**src/rtl/alu_iter_if.sv**
```systemverilog
// Request/response bundle for alu_iter: decode fields and operands in,
// result and branch flags out, each side with its own valid/ready pair.
interface alu_iter_if #(parameter int XLEN = 32);
    logic            in_valid;
    logic            in_ready;
    logic [1:0]      op;
    logic [2:0]      funct3;
    logic            op5;
    logic            funct7;
    logic            m_sel;
    logic [XLEN-1:0] a;
    logic [XLEN-1:0] b;
    logic            out_valid;
    logic            out_ready;
    logic [XLEN-1:0] result;
    logic            flag_z;
    logic            flag_lt;
    logic            flag_ltu;

    modport master (
        output in_valid, op, funct3, op5, funct7, m_sel, a, b, out_ready,
        input  in_ready, out_valid, result, flag_z, flag_lt, flag_ltu
    );

    modport slave (
        input  in_valid, op, funct3, op5, funct7, m_sel, a, b, out_ready,
        output in_ready, out_valid, result, flag_z, flag_lt, flag_ltu
    );
endinterface

```
**src/rtl/alu_iter.sv**
```systemverilog
// Iterative RV32I execute ALU: 1-cycle logic/add/sub, SHIFT_STEP-per-cycle shifts.
// Define ALU_MUL_EN to add the XLEN-cycle shift-add multiplier (M-ext MUL).
module alu_iter #(
    parameter int XLEN       = 32,
    parameter int SHIFT_STEP = 1
) (
    input  logic       clk,
    input  logic       rst,
    alu_iter_if.slave  bus
);
    localparam int SW = $clog2(XLEN);
    localparam int CW = SW + 1;

`ifdef ALU_MUL_EN
    typedef enum logic [1:0] {IDLE, SHIFT, DONE, MUL} state_t;
`else
    typedef enum logic [1:0] {IDLE, SHIFT, DONE} state_t;
`endif

    state_t          state, nxt, go;
    logic [XLEN-1:0] res, sh_res;
    logic            fz, flt, fltu;
    logic            left, arith;
    logic [CW-1:0]   cnt, step;
    logic            accept;

    logic [XLEN-1:0] sum, diff, d_res;
    logic            d_z, d_lt, d_ltu;
    logic            d_shift, d_left, d_arith, d_mul;
    logic [SW-1:0]   shamt;

    assign bus.in_ready  = !rst && (state == IDLE ||
                           (state == DONE && bus.out_ready));
    assign bus.out_valid = (state == DONE);
    assign bus.result    = res;
    assign bus.flag_z    = fz;
    assign bus.flag_lt   = flt;
    assign bus.flag_ltu  = fltu;

    assign accept = bus.in_valid && bus.in_ready;
    assign sum    = bus.a + bus.b;
    assign diff   = bus.a - bus.b;
    assign shamt  = bus.b[SW-1:0];

    always_comb begin
        d_res   = sum;
        d_z     = 1'b0;
        d_lt    = 1'b0;
        d_ltu   = 1'b0;
        d_shift = 1'b0;
        d_left  = 1'b0;
        d_arith = 1'b0;
        d_mul   = 1'b0;
        unique case (bus.op)
            2'd0: begin
                case (bus.funct3)
                    3'b000: d_res = (bus.op5 && bus.funct7) ? diff : sum;
                    3'b001: begin
                        d_res   = bus.a;
                        d_shift = 1'b1;
                        d_left  = 1'b1;
                    end
                    3'b010: d_res = XLEN'($signed(bus.a) < $signed(bus.b));
                    3'b011: d_res = XLEN'(bus.a < bus.b);
                    3'b100: d_res = bus.a ^ bus.b;
                    3'b101: begin
                        d_res   = bus.a;
                        d_shift = 1'b1;
                        d_arith = bus.funct7;
                    end
                    3'b110: d_res = bus.a | bus.b;
                    3'b111: d_res = bus.a & bus.b;
                endcase
`ifdef ALU_MUL_EN
                // M-ext row: only MUL is implemented, other funct3 yield 0
                if (bus.op5 && bus.m_sel) begin
                    d_res   = '0;
                    d_shift = 1'b0;
                    d_left  = 1'b0;
                    d_arith = 1'b0;
                    d_mul   = (bus.funct3 == 3'b000);
                end
`endif
            end
            2'd1: d_res = sum;
            default: begin
                d_res = diff;
                d_z   = (bus.a == bus.b);
                d_lt  = $signed(bus.a) < $signed(bus.b);
                d_ltu = bus.a < bus.b;
            end
        endcase
    end

`ifndef ALU_MUL_EN
    logic unused_msel;
    assign unused_msel = bus.m_sel;
`endif

    always_comb begin
        go = (d_shift && shamt != '0) ? SHIFT : DONE;
`ifdef ALU_MUL_EN
        if (d_mul) go = MUL;
`endif
    end

    assign step = (cnt < CW'(SHIFT_STEP)) ? cnt : CW'(SHIFT_STEP);

    always_comb begin
        if (left)
            sh_res = res << step;
        else if (arith)
            sh_res = $unsigned($signed(res) >>> step);
        else
            sh_res = res >> step;
    end

    always_comb begin
        nxt = state;
        unique case (state)
            IDLE:  if (accept) nxt = go;
            DONE: begin
                if (accept)
                    nxt = go;
                else if (bus.out_ready)
                    nxt = IDLE;
            end
            SHIFT: if (cnt == step) nxt = DONE;
`ifdef ALU_MUL_EN
            MUL:   if (cnt == CW'(1)) nxt = DONE;
`endif
            default: nxt = IDLE;
        endcase
    end

    always_ff @(posedge clk or posedge rst) begin
        if (rst) state <= IDLE;
        else     state <= nxt;
    end

`ifdef ALU_MUL_EN
    logic [XLEN-1:0] mcand, mplier;

    always_ff @(posedge clk or posedge rst) begin
        if (rst) begin
            mcand  <= '0;
            mplier <= '0;
        end else if (accept) begin
            mcand  <= bus.a;
            mplier <= bus.b;
        end else if (state == MUL) begin
            mcand  <= mcand << 1;
            mplier <= mplier >> 1;
        end
    end
`endif

    always_ff @(posedge clk or posedge rst) begin
        if (rst) begin
            res   <= '0;
            fz    <= 1'b0;
            flt   <= 1'b0;
            fltu  <= 1'b0;
            cnt   <= '0;
            left  <= 1'b0;
            arith <= 1'b0;
        end else if (accept) begin
            res   <= d_res;
            fz    <= d_z;
            flt   <= d_lt;
            fltu  <= d_ltu;
            cnt   <= CW'(shamt);
            left  <= d_left;
            arith <= d_arith;
`ifdef ALU_MUL_EN
            if (d_mul) cnt <= CW'(XLEN);
`endif
        end else if (state == SHIFT) begin
            res <= sh_res;
            cnt <= cnt - step;
        end
`ifdef ALU_MUL_EN
        else if (state == MUL) begin
            // res doubles as the product accumulator
            res <= res + (mplier[0] ? mcand : '0);
            cnt <= cnt - CW'(1);
        end
`endif
    end
endmodule

```
**src/flat_wrapper.sv**
```systemverilog
// flat-port wrapper written by rule: the top's interface ports become plain ports
module alu_iter_flat 
#(
    parameter int XLEN       = 32,
    parameter int SHIFT_STEP = 1
)
  (clk, rst, bus_in_valid, bus_op, bus_funct3, bus_op5, bus_funct7, bus_m_sel, bus_a, bus_b, bus_out_ready, bus_in_ready, bus_out_valid, bus_result, bus_flag_z, bus_flag_lt, bus_flag_ltu);
  alu_iter_if #(.XLEN(XLEN)) bus_i ();
  input  logic clk;
  input  logic rst;
  input wire logic [$bits(bus_i.in_valid)-1:0] bus_in_valid;
  input wire logic [$bits(bus_i.op)-1:0] bus_op;
  input wire logic [$bits(bus_i.funct3)-1:0] bus_funct3;
  input wire logic [$bits(bus_i.op5)-1:0] bus_op5;
  input wire logic [$bits(bus_i.funct7)-1:0] bus_funct7;
  input wire logic [$bits(bus_i.m_sel)-1:0] bus_m_sel;
  input wire logic [$bits(bus_i.a)-1:0] bus_a;
  input wire logic [$bits(bus_i.b)-1:0] bus_b;
  input wire logic [$bits(bus_i.out_ready)-1:0] bus_out_ready;
  output wire logic [$bits(bus_i.in_ready)-1:0] bus_in_ready;
  output wire logic [$bits(bus_i.out_valid)-1:0] bus_out_valid;
  output wire logic [$bits(bus_i.result)-1:0] bus_result;
  output wire logic [$bits(bus_i.flag_z)-1:0] bus_flag_z;
  output wire logic [$bits(bus_i.flag_lt)-1:0] bus_flag_lt;
  output wire logic [$bits(bus_i.flag_ltu)-1:0] bus_flag_ltu;
  assign bus_i.in_valid = bus_in_valid;
  assign bus_i.op = bus_op;
  assign bus_i.funct3 = bus_funct3;
  assign bus_i.op5 = bus_op5;
  assign bus_i.funct7 = bus_funct7;
  assign bus_i.m_sel = bus_m_sel;
  assign bus_i.a = bus_a;
  assign bus_i.b = bus_b;
  assign bus_i.out_ready = bus_out_ready;
  assign bus_in_ready = bus_i.in_ready;
  assign bus_out_valid = bus_i.out_valid;
  assign bus_result = bus_i.result;
  assign bus_flag_z = bus_i.flag_z;
  assign bus_flag_lt = bus_i.flag_lt;
  assign bus_flag_ltu = bus_i.flag_ltu;
  alu_iter #(.XLEN(XLEN), .SHIFT_STEP(SHIFT_STEP)) u_core (.clk(clk), .rst(rst), .bus(bus_i));
endmodule
```
**config.mk**
```make
export PLATFORM = asap7
export DESIGN_NAME = alu_iter_flat
export DESIGN_NICKNAME = d
export VERILOG_FILES = /design/src/rtl/alu_iter_if.sv /design/src/rtl/alu_iter.sv /design/src/flat_wrapper.sv
export SDC_FILE = /design/constraint.sdc
export NUM_CORES = 1
export LEC_CHECK = 0
export ABC_AREA = 1
export BUFFER_PORTS_ARGS = -buffer_cell BUFx2_ASAP7_75t_R
export CORE_MARGIN = 1
export CORE_UTILIZATION = 65
export CORNER = TC
export CTS_CLUSTER_DIAMETER = 5
export CTS_CLUSTER_SIZE = 8
export DETAILED_ROUTE_END_ITERATION = 10
export GPL_ROUTABILITY_DRIVEN = 0
export PLACE_DENSITY = 0.87
export SYNTH_ARGS = -nofsm -noshare
export SYNTH_HDL_FRONTEND = slang
export SYNTH_SLANG_ARGS = --single-unit
```
**constraint.sdc**
```tcl
# times in ps, capacitances in fF
create_clock -name clk -period 1090 [get_ports clk]
set_input_delay 0 -clock clk [delete_from_list [all_inputs] [get_ports clk]]
set_output_delay 0 -clock clk [all_outputs]
set_load 5 [all_outputs]
```
==> impl_metrics.xml, run 1 <==
<?xml version="1.0" encoding="UTF-8"?>
<metrics>
  <group name="synthesis">
    <metric name="synthesis.instances" unit="">1610</metric>
    <metric name="ys_seq_area_share" unit="%">9.92</metric>
    <metric name="netlist-cell-type-count" unit="">49</metric>
    <metric name="most_used_flip_flop_cell_after_synthesis" unit="">DFFASRHQNx1</metric>
    <metric name="ffs_latches_synth" unit="">45</metric>
    <metric name="ys_warnings" unit="">1</metric>
    <metric name="netlist_area" unit="sq um">172</metric>
    <metric name="postSynth.asyncResetShare" unit="%">100</metric>
    <metric name="post_synthesis_mean_instance_area" unit="sq um">0.107</metric>
  </group>
  <group name="clock_tree">
    <metric name="tritoncts" unit="">done</metric>
    <metric name="h-tree-depth" unit="">2</metric>
    <metric name="number_of_clock_buffers_inserted_by_tritoncts" unit="">5</metric>
    <metric name="worst_skew_pair.late_latency" unit="ps">59</metric>
    <metric name="cts.clk_slew.worst_paths" unit="ps">27</metric>
    <metric name="numClockSinks" unit="">45</metric>
    <metric name="ctsLongestPathBuffers" unit="">2</metric>
    <metric name="root_buffer_master" unit="">BUFx4</metric>
  </group>
  <group name="placed_design">
    <metric name="half_perimeter_wire_length_of_the_detailed_placement_result" unit="um">3660</metric>
    <metric name="placed_cells_incl_taps" unit="">1822</metric>
    <metric name="dpl_worst_slack" unit="ps">479</metric>
    <metric name="place_area" unit="sq um">179</metric>
    <metric name="port_buffers" unit="">111</metric>
  </group>
  <group name="critical_path">
    <metric name="worstPathRequired" unit="ps">1130</metric>
    <metric name="worstPathMaxFanout" unit="">35</metric>
    <metric name="worst_path_dominant_cell_family" unit="">simple AND/OR/NAND/NOR gates</metric>
    <metric name="critical_path.startpoint_type" unit="">register</metric>
    <metric name="cp.arrival" unit="ps">616</metric>
    <metric name="crit_slowest_cell" unit="">INVx1</metric>
    <metric name="regToRegSetupSlack" unit="ps">514</metric>
    <metric name="critical-path-top-cell-by-count" unit="">INVx1</metric>
    <metric name="crit_path_cell_trace" unit="">OA211x2, AND2x4, NOR2x1, INVx1, AO21x1, INVx1, AOI21x1, OR2x2, OAI21x1</metric>
    <metric name="critical_path_class" unit="">reg2reg</metric>
    <metric name="critical_path.max_stage_delay" unit="ps">115</metric>
    <metric name="timing.critical_path.buf_inv" unit="">2</metric>
    <metric name="startpoint" unit="">u_core.state[0]</metric>
    <metric name="reg2reg_from" unit="">u_core.state[0]</metric>
    <metric name="end_kind" unit="">register</metric>
  </group>
  <group name="pwr">
    <metric name="p_leak" unit="nW">125</metric>
    <metric name="comb_power_share" unit="%">75.9</metric>
    <metric name="clock_power_share" unit="%">5.8</metric>
    <metric name="total_power" unit="mW">0.478</metric>
    <metric name="intPower" unit="mW">0.222</metric>
    <metric name="power_density" unit="nW/um^2">2640</metric>
    <metric name="vdd_ir_drop_max" unit="V">0.00238</metric>
    <metric name="swShare" unit="%">53.6</metric>
    <metric name="p_switching" unit="mW">0.256</metric>
    <metric name="seq_power_share" unit="%">18.3</metric>
  </group>
  <group name="cells_and_area">
    <metric name="multi_input_logic_area" unit="sq um">137</metric>
    <metric name="fillCellCount" unit="">1436</metric>
    <metric name="insertedDiodeCount" unit="">0</metric>
    <metric name="fin_nets" unit="">1803</metric>
    <metric name="regArea" unit="sq um">17.1</metric>
    <metric name="drive_gt1_share" unit="%">22.3</metric>
    <metric name="areaGrowthSynthToFinish" unit="%">5.36</metric>
    <metric name="final_common_cell" unit="">INVx1</metric>
    <metric name="most-common-layout-cells" unit="">INVx1, NAND2x1, AOI21x1</metric>
    <metric name="final-instance-count-excl-fill" unit="">1842</metric>
    <metric name="final_util" unit="%">70.2</metric>
    <metric name="post-route-cell-area" unit="sq um">181</metric>
  </group>
  <group name="floorplan">
    <metric name="die_h" unit="um">18.3</metric>
    <metric name="ios" unit="">113</metric>
    <metric name="placeableCoreArea" unit="sq um">258</metric>
    <metric name="std_cell_rows" unit="">59</metric>
    <metric name="fp.dieArea" unit="sq um">334</metric>
    <metric name="initial_utilization" unit="%">66.6</metric>
    <metric name="dieWidth" unit="um">18.3</metric>
  </group>
  <group name="min_path">
    <metric name="worst_hold_path_type" unit="">in2async</metric>
  </group>
  <group name="drt">
    <metric name="average_wire_per_standard_cell" unit="um">2.42</metric>
    <metric name="ant_nets" unit="">0</metric>
    <metric name="viasPerCell" unit="">8.00</metric>
    <metric name="dr.first_iter.drc_count" unit="">286</metric>
    <metric name="vias" unit="">14700</metric>
    <metric name="drtPass1Iterations" unit="">4</metric>
    <metric name="drcViolationCount" unit="">0</metric>
    <metric name="finalWirelength" unit="um">4460</metric>
  </group>
  <group name="timing">
    <metric name="max_clock_freq" unit="MHz">1740</metric>
    <metric name="timing.setup.tns" unit="ps">0</metric>
    <metric name="finalMaxSlewViolations" unit="">0</metric>
    <metric name="finalCriticalPeriod" unit="ps">576</metric>
    <metric name="finalCritPeriodShare" unit="%">52.8</metric>
    <metric name="fin_hold_ws" unit="ps">-1.00</metric>
    <metric name="worst-slew-pin-transition" unit="ps">258</metric>
    <metric name="finalHoldViolCount" unit="">5</metric>
    <metric name="report.final.setup_viol" unit="">0</metric>
    <metric name="setup_repair_after_global_routing_missed_its_margin" unit="">false</metric>
    <metric name="timing.final.ws_setup" unit="ps">514</metric>
    <metric name="fin_worst_skew" unit="ps">4.12</metric>
    <metric name="slew_headroom" unit="%">19.3</metric>
  </group>
  <group name="grt">
    <metric name="grt.m3_usage" unit="%">32.4</metric>
    <metric name="grt_max_degree" unit="">47</metric>
    <metric name="grt.m2_usage" unit="%">35.5</metric>
    <metric name="grt-busiest-layer" unit="">M2</metric>
    <metric name="total_congestion_overflow_after_global_routing" unit="">0</metric>
    <metric name="use_m4" unit="%">5.13</metric>
    <metric name="grt_pass1_vias" unit="">13500</metric>
    <metric name="grt_pass1_wl" unit="um">6890</metric>
    <metric name="grt.total_usage" unit="%">15.8</metric>
  </group>
  <group name="run_status">
    <metric name="status" unit="">finished, violations left</metric>
    <metric name="violations" unit="">negative hold slack</metric>
  </group>
  <group name="flow_run">
    <metric name="drv.max_cap_violation_count" unit="">0</metric>
  </group>
</metrics>
logic make-up (layout without fill, tap and decap cells):
kind of cell	count (synthesis)	in the layout	share of synthesized area [%]
buffers and inverters	318	388	10.3
XOR/XNOR	83	83	7.80
other	1	45	0.0254
AO/OA/AOI/OAI	624	624	41.4
AND/OR/NAND/NOR	535	535	30.1
adder cells (fa/ha/maj)	4	4	0.432
flip-flops	45	45	9.92
synthesized netlist by cell type, drive strengths merged (12+ instances only):
library cell | count | share of area (%)
AOI22 | 13 | 1.1
AOI21 | 197 | 13
AND2 | 58 | 3.1
XOR2 | 56 | 5.3
INV | 248 | 6.4
XNOR2 | 27 | 2.5
AO21 | 101 | 5.1
AO221 | 18 | 1.5
BUF | 70 | 3.9
NOR2 | 182 | 9.8
DFFASRHQN | 45 | 9.9
OA211 | 21 | 1.4
NOR3 | 12 | 1.1
OA21 | 46 | 2.7
NAND2 | 212 | 11
OAI21 | 192 | 13
AND3 | 23 | 1.2
NAND3 | 28 | 2.6
worst min-delay path: stages:
cell and delay, ps:
BUFx2 15, BUFx2 18, INVx2 70
worst paths after layout:
path | to | depth (start not counted)
worst max-delay path | u_core.bus.result[31] | 9
worst min-delay path | u_core.cnt[4] | 3
worst max register to register | u_core.bus.result[31] | 9
worst min register to register | u_core.bus.result[7] | 1
max in group asynchronous | u_core.bus.result[23] | 3
min in group clk | u_core.cnt[0] | 4
layout make-up:
class | count | area share (%)
Clock inverter | 1 | 0.0483
Inverter | 248 | 6.06
Tap cell | 118 | 1.90
Multi-Input combinational cell | 1246 | 75.7
Tie cell | 45 | 1.09
Clock buffer | 6 | 0.378
Sequential cell | 45 | 9.41
Timing Repair Buffer | 133 | 5.42
state kept, by name (all words and copies together), names as in the netlist:
signal / cells
u_core.cnt: 6
u_core.bus.flag_lt: 1
u_core.bus.result: 32
u_core.left: 1
u_core.state: 2
u_core.arith: 1
u_core.bus.flag_ltu: 1
u_core.bus.flag_z: 1
layer usage:
metal / up-vias / wire (um)
M3: 1265 / 2160
M4: 150 / 775
M1: 5511 / -
M6: 3 / 1
M7: - / 2
M5: 7 / 158
M2: 7804 / 1360
power groups by stage:
stage	clock (mW)	sequential [mW]	combinational, mW
2_1_floorplan	0	0.0865	0.305
3_3_place_gp	0	0.0882	0.353
3_5_place_dp	0	0.0888	0.358
4_1_cts	0.0281	0.0873	0.360
5_1_grt	0.0293	0.0886	0.376
6_report	0.0279	0.0875	0.363
repair_timing:
action,CTS,global route
hold buffers,13,0
setup buffers,0,0
hold endpoints to repair,56,0
resized for setup,0,0
No activity file was read; power rests on OpenSTA's default activity.
==> inputs of run 2 (changes only) <==
CORE_UTILIZATION = 56   (was 65)
PLACE_DENSITY = 0.8   (was 0.87)
clock period = 475 ps   (was 1090 ps; I/O delays follow)
==> impl_metrics.xml, run 2 (synthesis gave the netlist of run 1 again) <==
<?xml version="1.0" encoding="UTF-8"?>
<metrics>
  <group name="pwr">
    <metric name="clock_power_share" unit="%">5.7</metric>
    <metric name="comb_power_share" unit="%">76.2</metric>
    <metric name="swShare" unit="%">53.3</metric>
    <metric name="vdd_ir_drop_max" unit="V">0.00216</metric>
    <metric name="power_density" unit="nW/um^2">6010</metric>
    <metric name="seq_power_share" unit="%">18.1</metric>
    <metric name="p_leak" unit="nW">128</metric>
    <metric name="intPower" unit="mW">0.514</metric>
    <metric name="total_power" unit="mW">1.10</metric>
    <metric name="p_switching" unit="mW">0.587</metric>
  </group>
  <group name="critical_path">
    <metric name="critical_path_class" unit="">in2reg</metric>
    <metric name="crit_path_cell_trace" unit="">BUFx2, XOR2x2, NOR2x1, INVx1, NOR2x1, INVx1, NOR2x1, NAND2x1, AOI21x1, OAI21x1, OAI21x1, AOI21x1, FAx1, OR4x1, OA21x2, AND3x1, OAI21x1, AOI21x1, OAI22x1</metric>
    <metric name="crit_slowest_cell" unit="">XOR2x2</metric>
    <metric name="cp.arrival" unit="ps">416</metric>
    <metric name="end_kind" unit="">register</metric>
    <metric name="worstPathMaxFanout" unit="">6</metric>
    <metric name="critical_path.max_stage_delay" unit="ps">51</metric>
    <metric name="critical_path.startpoint_type" unit="">input pin</metric>
    <metric name="worstPathRequired" unit="ps">513</metric>
  </group>
  <group name="floorplan">
    <metric name="ios" unit="">113</metric>
    <metric name="initial_utilization" unit="%">56.9</metric>
    <metric name="std_cell_rows" unit="">64</metric>
    <metric name="placeableCoreArea" unit="sq um">302</metric>
    <metric name="die_h" unit="um">19.5</metric>
    <metric name="dieWidth" unit="um">19.5</metric>
    <metric name="fp.dieArea" unit="sq um">381</metric>
  </group>
  <group name="drt">
    <metric name="m2Wirelength" unit="um">1480</metric>
    <metric name="m4_wirelength" unit="um">825</metric>
    <metric name="m3_wirelength" unit="um">2190</metric>
    <metric name="viasPerCell" unit="">7.97</metric>
    <metric name="ant_nets" unit="">0</metric>
    <metric name="drcViolationCount" unit="">0</metric>
    <metric name="finalWirelength" unit="um">4660</metric>
    <metric name="average_wire_per_standard_cell" unit="um">2.49</metric>
    <metric name="drtPass1Iterations" unit="">5</metric>
    <metric name="dr.first_iter.drc_count" unit="">374</metric>
    <metric name="vias" unit="">14900</metric>
  </group>
  <group name="timing">
    <metric name="worst-slew-pin-transition" unit="ps">209</metric>
    <metric name="finalCritPeriodShare" unit="%">79.6</metric>
    <metric name="finalHoldViolCount" unit="">0</metric>
    <metric name="finalMaxSlewViolations" unit="">0</metric>
    <metric name="max_clock_freq" unit="MHz">2650</metric>
    <metric name="setup_repair_after_global_routing_missed_its_margin" unit="">false</metric>
    <metric name="fin_hold_ws" unit="ps">0.870</metric>
    <metric name="fin_worst_skew" unit="ps">3.22</metric>
    <metric name="slew_headroom" unit="%">34.7</metric>
    <metric name="timing.final.ws_setup" unit="ps">97.1</metric>
    <metric name="timing.setup.tns" unit="ps">0</metric>
    <metric name="finalCriticalPeriod" unit="ps">378</metric>
    <metric name="report.final.setup_viol" unit="">0</metric>
  </group>
  <group name="cells_and_area">
    <metric name="insertedDiodeCount" unit="">0</metric>
    <metric name="final-instance-count-excl-fill" unit="">1874</metric>
    <metric name="final_common_cell" unit="">INVx1</metric>
    <metric name="post-route-cell-area" unit="sq um">183</metric>
    <metric name="largest_register_ffs" unit="">32</metric>
    <metric name="fin_nets" unit="">1825</metric>
    <metric name="final_util" unit="%">60.7</metric>
    <metric name="areaGrowthSynthToFinish" unit="%">6.63</metric>
    <metric name="drive_gt1_share" unit="%">23.3</metric>
    <metric name="most-common-layout-cells" unit="">INVx1, NAND2x1, AOI21x1</metric>
  </group>
  <group name="clock_tree">
    <metric name="h-tree-depth" unit="">2</metric>
    <metric name="numClockSinks" unit="">45</metric>
    <metric name="root_buffer_master" unit="">BUFx4</metric>
    <metric name="ctsLongestPathBuffers" unit="">2</metric>
    <metric name="tritoncts" unit="">done</metric>
    <metric name="post_cts.resized_instances" unit="">0</metric>
    <metric name="postCtsSetupBuffers" unit="">0</metric>
    <metric name="number_of_clock_buffers_inserted_by_tritoncts" unit="">5</metric>
    <metric name="cts.clk_slew.worst_paths" unit="ps">25</metric>
    <metric name="worst_skew_pair.late_latency" unit="ps">58</metric>
  </group>
  <group name="min_path">
    <metric name="worst_hold_path_type" unit="">in2reg</metric>
  </group>
  <group name="flow_run">
    <metric name="drv.max_cap_violation_count" unit="">0</metric>
  </group>
  <group name="grt">
    <metric name="grt_pass1_wl" unit="um">7100</metric>
    <metric name="grt_max_degree" unit="">46</metric>
    <metric name="grt_pass1_vias" unit="">13400</metric>
    <metric name="total_congestion_overflow_after_global_routing" unit="">0</metric>
    <metric name="grt.total_usage" unit="%">14.6</metric>
  </group>
  <group name="placed_design">
    <metric name="placed_cells_incl_taps" unit="">1853</metric>
    <metric name="half_perimeter_wire_length_of_the_detailed_placement_result" unit="um">3920</metric>
    <metric name="port_buffers" unit="">111</metric>
    <metric name="place_area" unit="sq um">182</metric>
    <metric name="dpl_worst_slack" unit="ps">40.2</metric>
  </group>
  <group name="run_status">
    <metric name="status" unit="">complete, no violations</metric>
  </group>
</metrics>
run 2: what timing repair did:
item | CTS | global route
endpoints found under the hold margin | 58 | 0
setup endpoints to repair | 0 | 0
hold buffers | 14 | 0
run 2: path summary, 6_finish.rpt:
path	startpoint	to	slack, ps	cells past startpoint
min in group asynchronous	rst	u_core.cnt[2]	1	4
worst max register to register	u_core.state[0]	u_core.state[1]	100	7
max in group asynchronous	rst	u_core.bus.result[25]	432	4
worst max-delay path	bus_a[13]	u_core.bus.result[0]	97	19
worst min-delay path	bus_b[0]	u_core.cnt[0]	0.9	4
worst min register to register	u_core.bus.flag_z	u_core.bus.flag_z	57	1
run 2: critical path: cells and delay by family:
| kind | cells | cell delay (ps) |
|---|---|---|
| fa+ha+maj | 1 | 29 |
| simple gates | 6 | 142 |
| xor+xnor | 1 | 51 |
| compound gates | 8 | 130 |
| buf+inv | 3 | 59 |
run 2: area by class of cell:
| class | count | area, sq um |
|---|---|---|
| inverter | 248 | 11.0 |
| fill | 1702 | 119 |
| timing repair buffer | 155 | 11.7 |
| tap | 128 | 3.73 |
| tie | 45 | 1.97 |
| multi-input combinational | 1246 | 137 |
| sequential | 45 | 17.1 |
| clock buffer | 7 | 0.758 |
run 2: power groups by stage:
stage	clock network, mW	registers, mW	logic [mW]
detailed placement	0	0.203	0.830
global placement	0	0.202	0.819
finish	0.0629	0.199	0.839
floorplan	0	0.198	0.701
global route	0.0667	0.203	0.871
CTS	0.0635	0.199	0.833
run 2: metal layers:
| layer | track usage [%] | part of all wire (%) | vias up |
|---|---|---|---|
| M1 | - | - | 5557 |
| M2 | 33.9 | 32 | 7983 |
| M3 | 29.2 | 47 | 1275 |
| M4 | 4.78 | 18 | 124 |
| M5 | 3.26 | 3.4 | 0 |
| M6 | 0 | 0 | 0 |
| M7 | 0 | 0 | - |
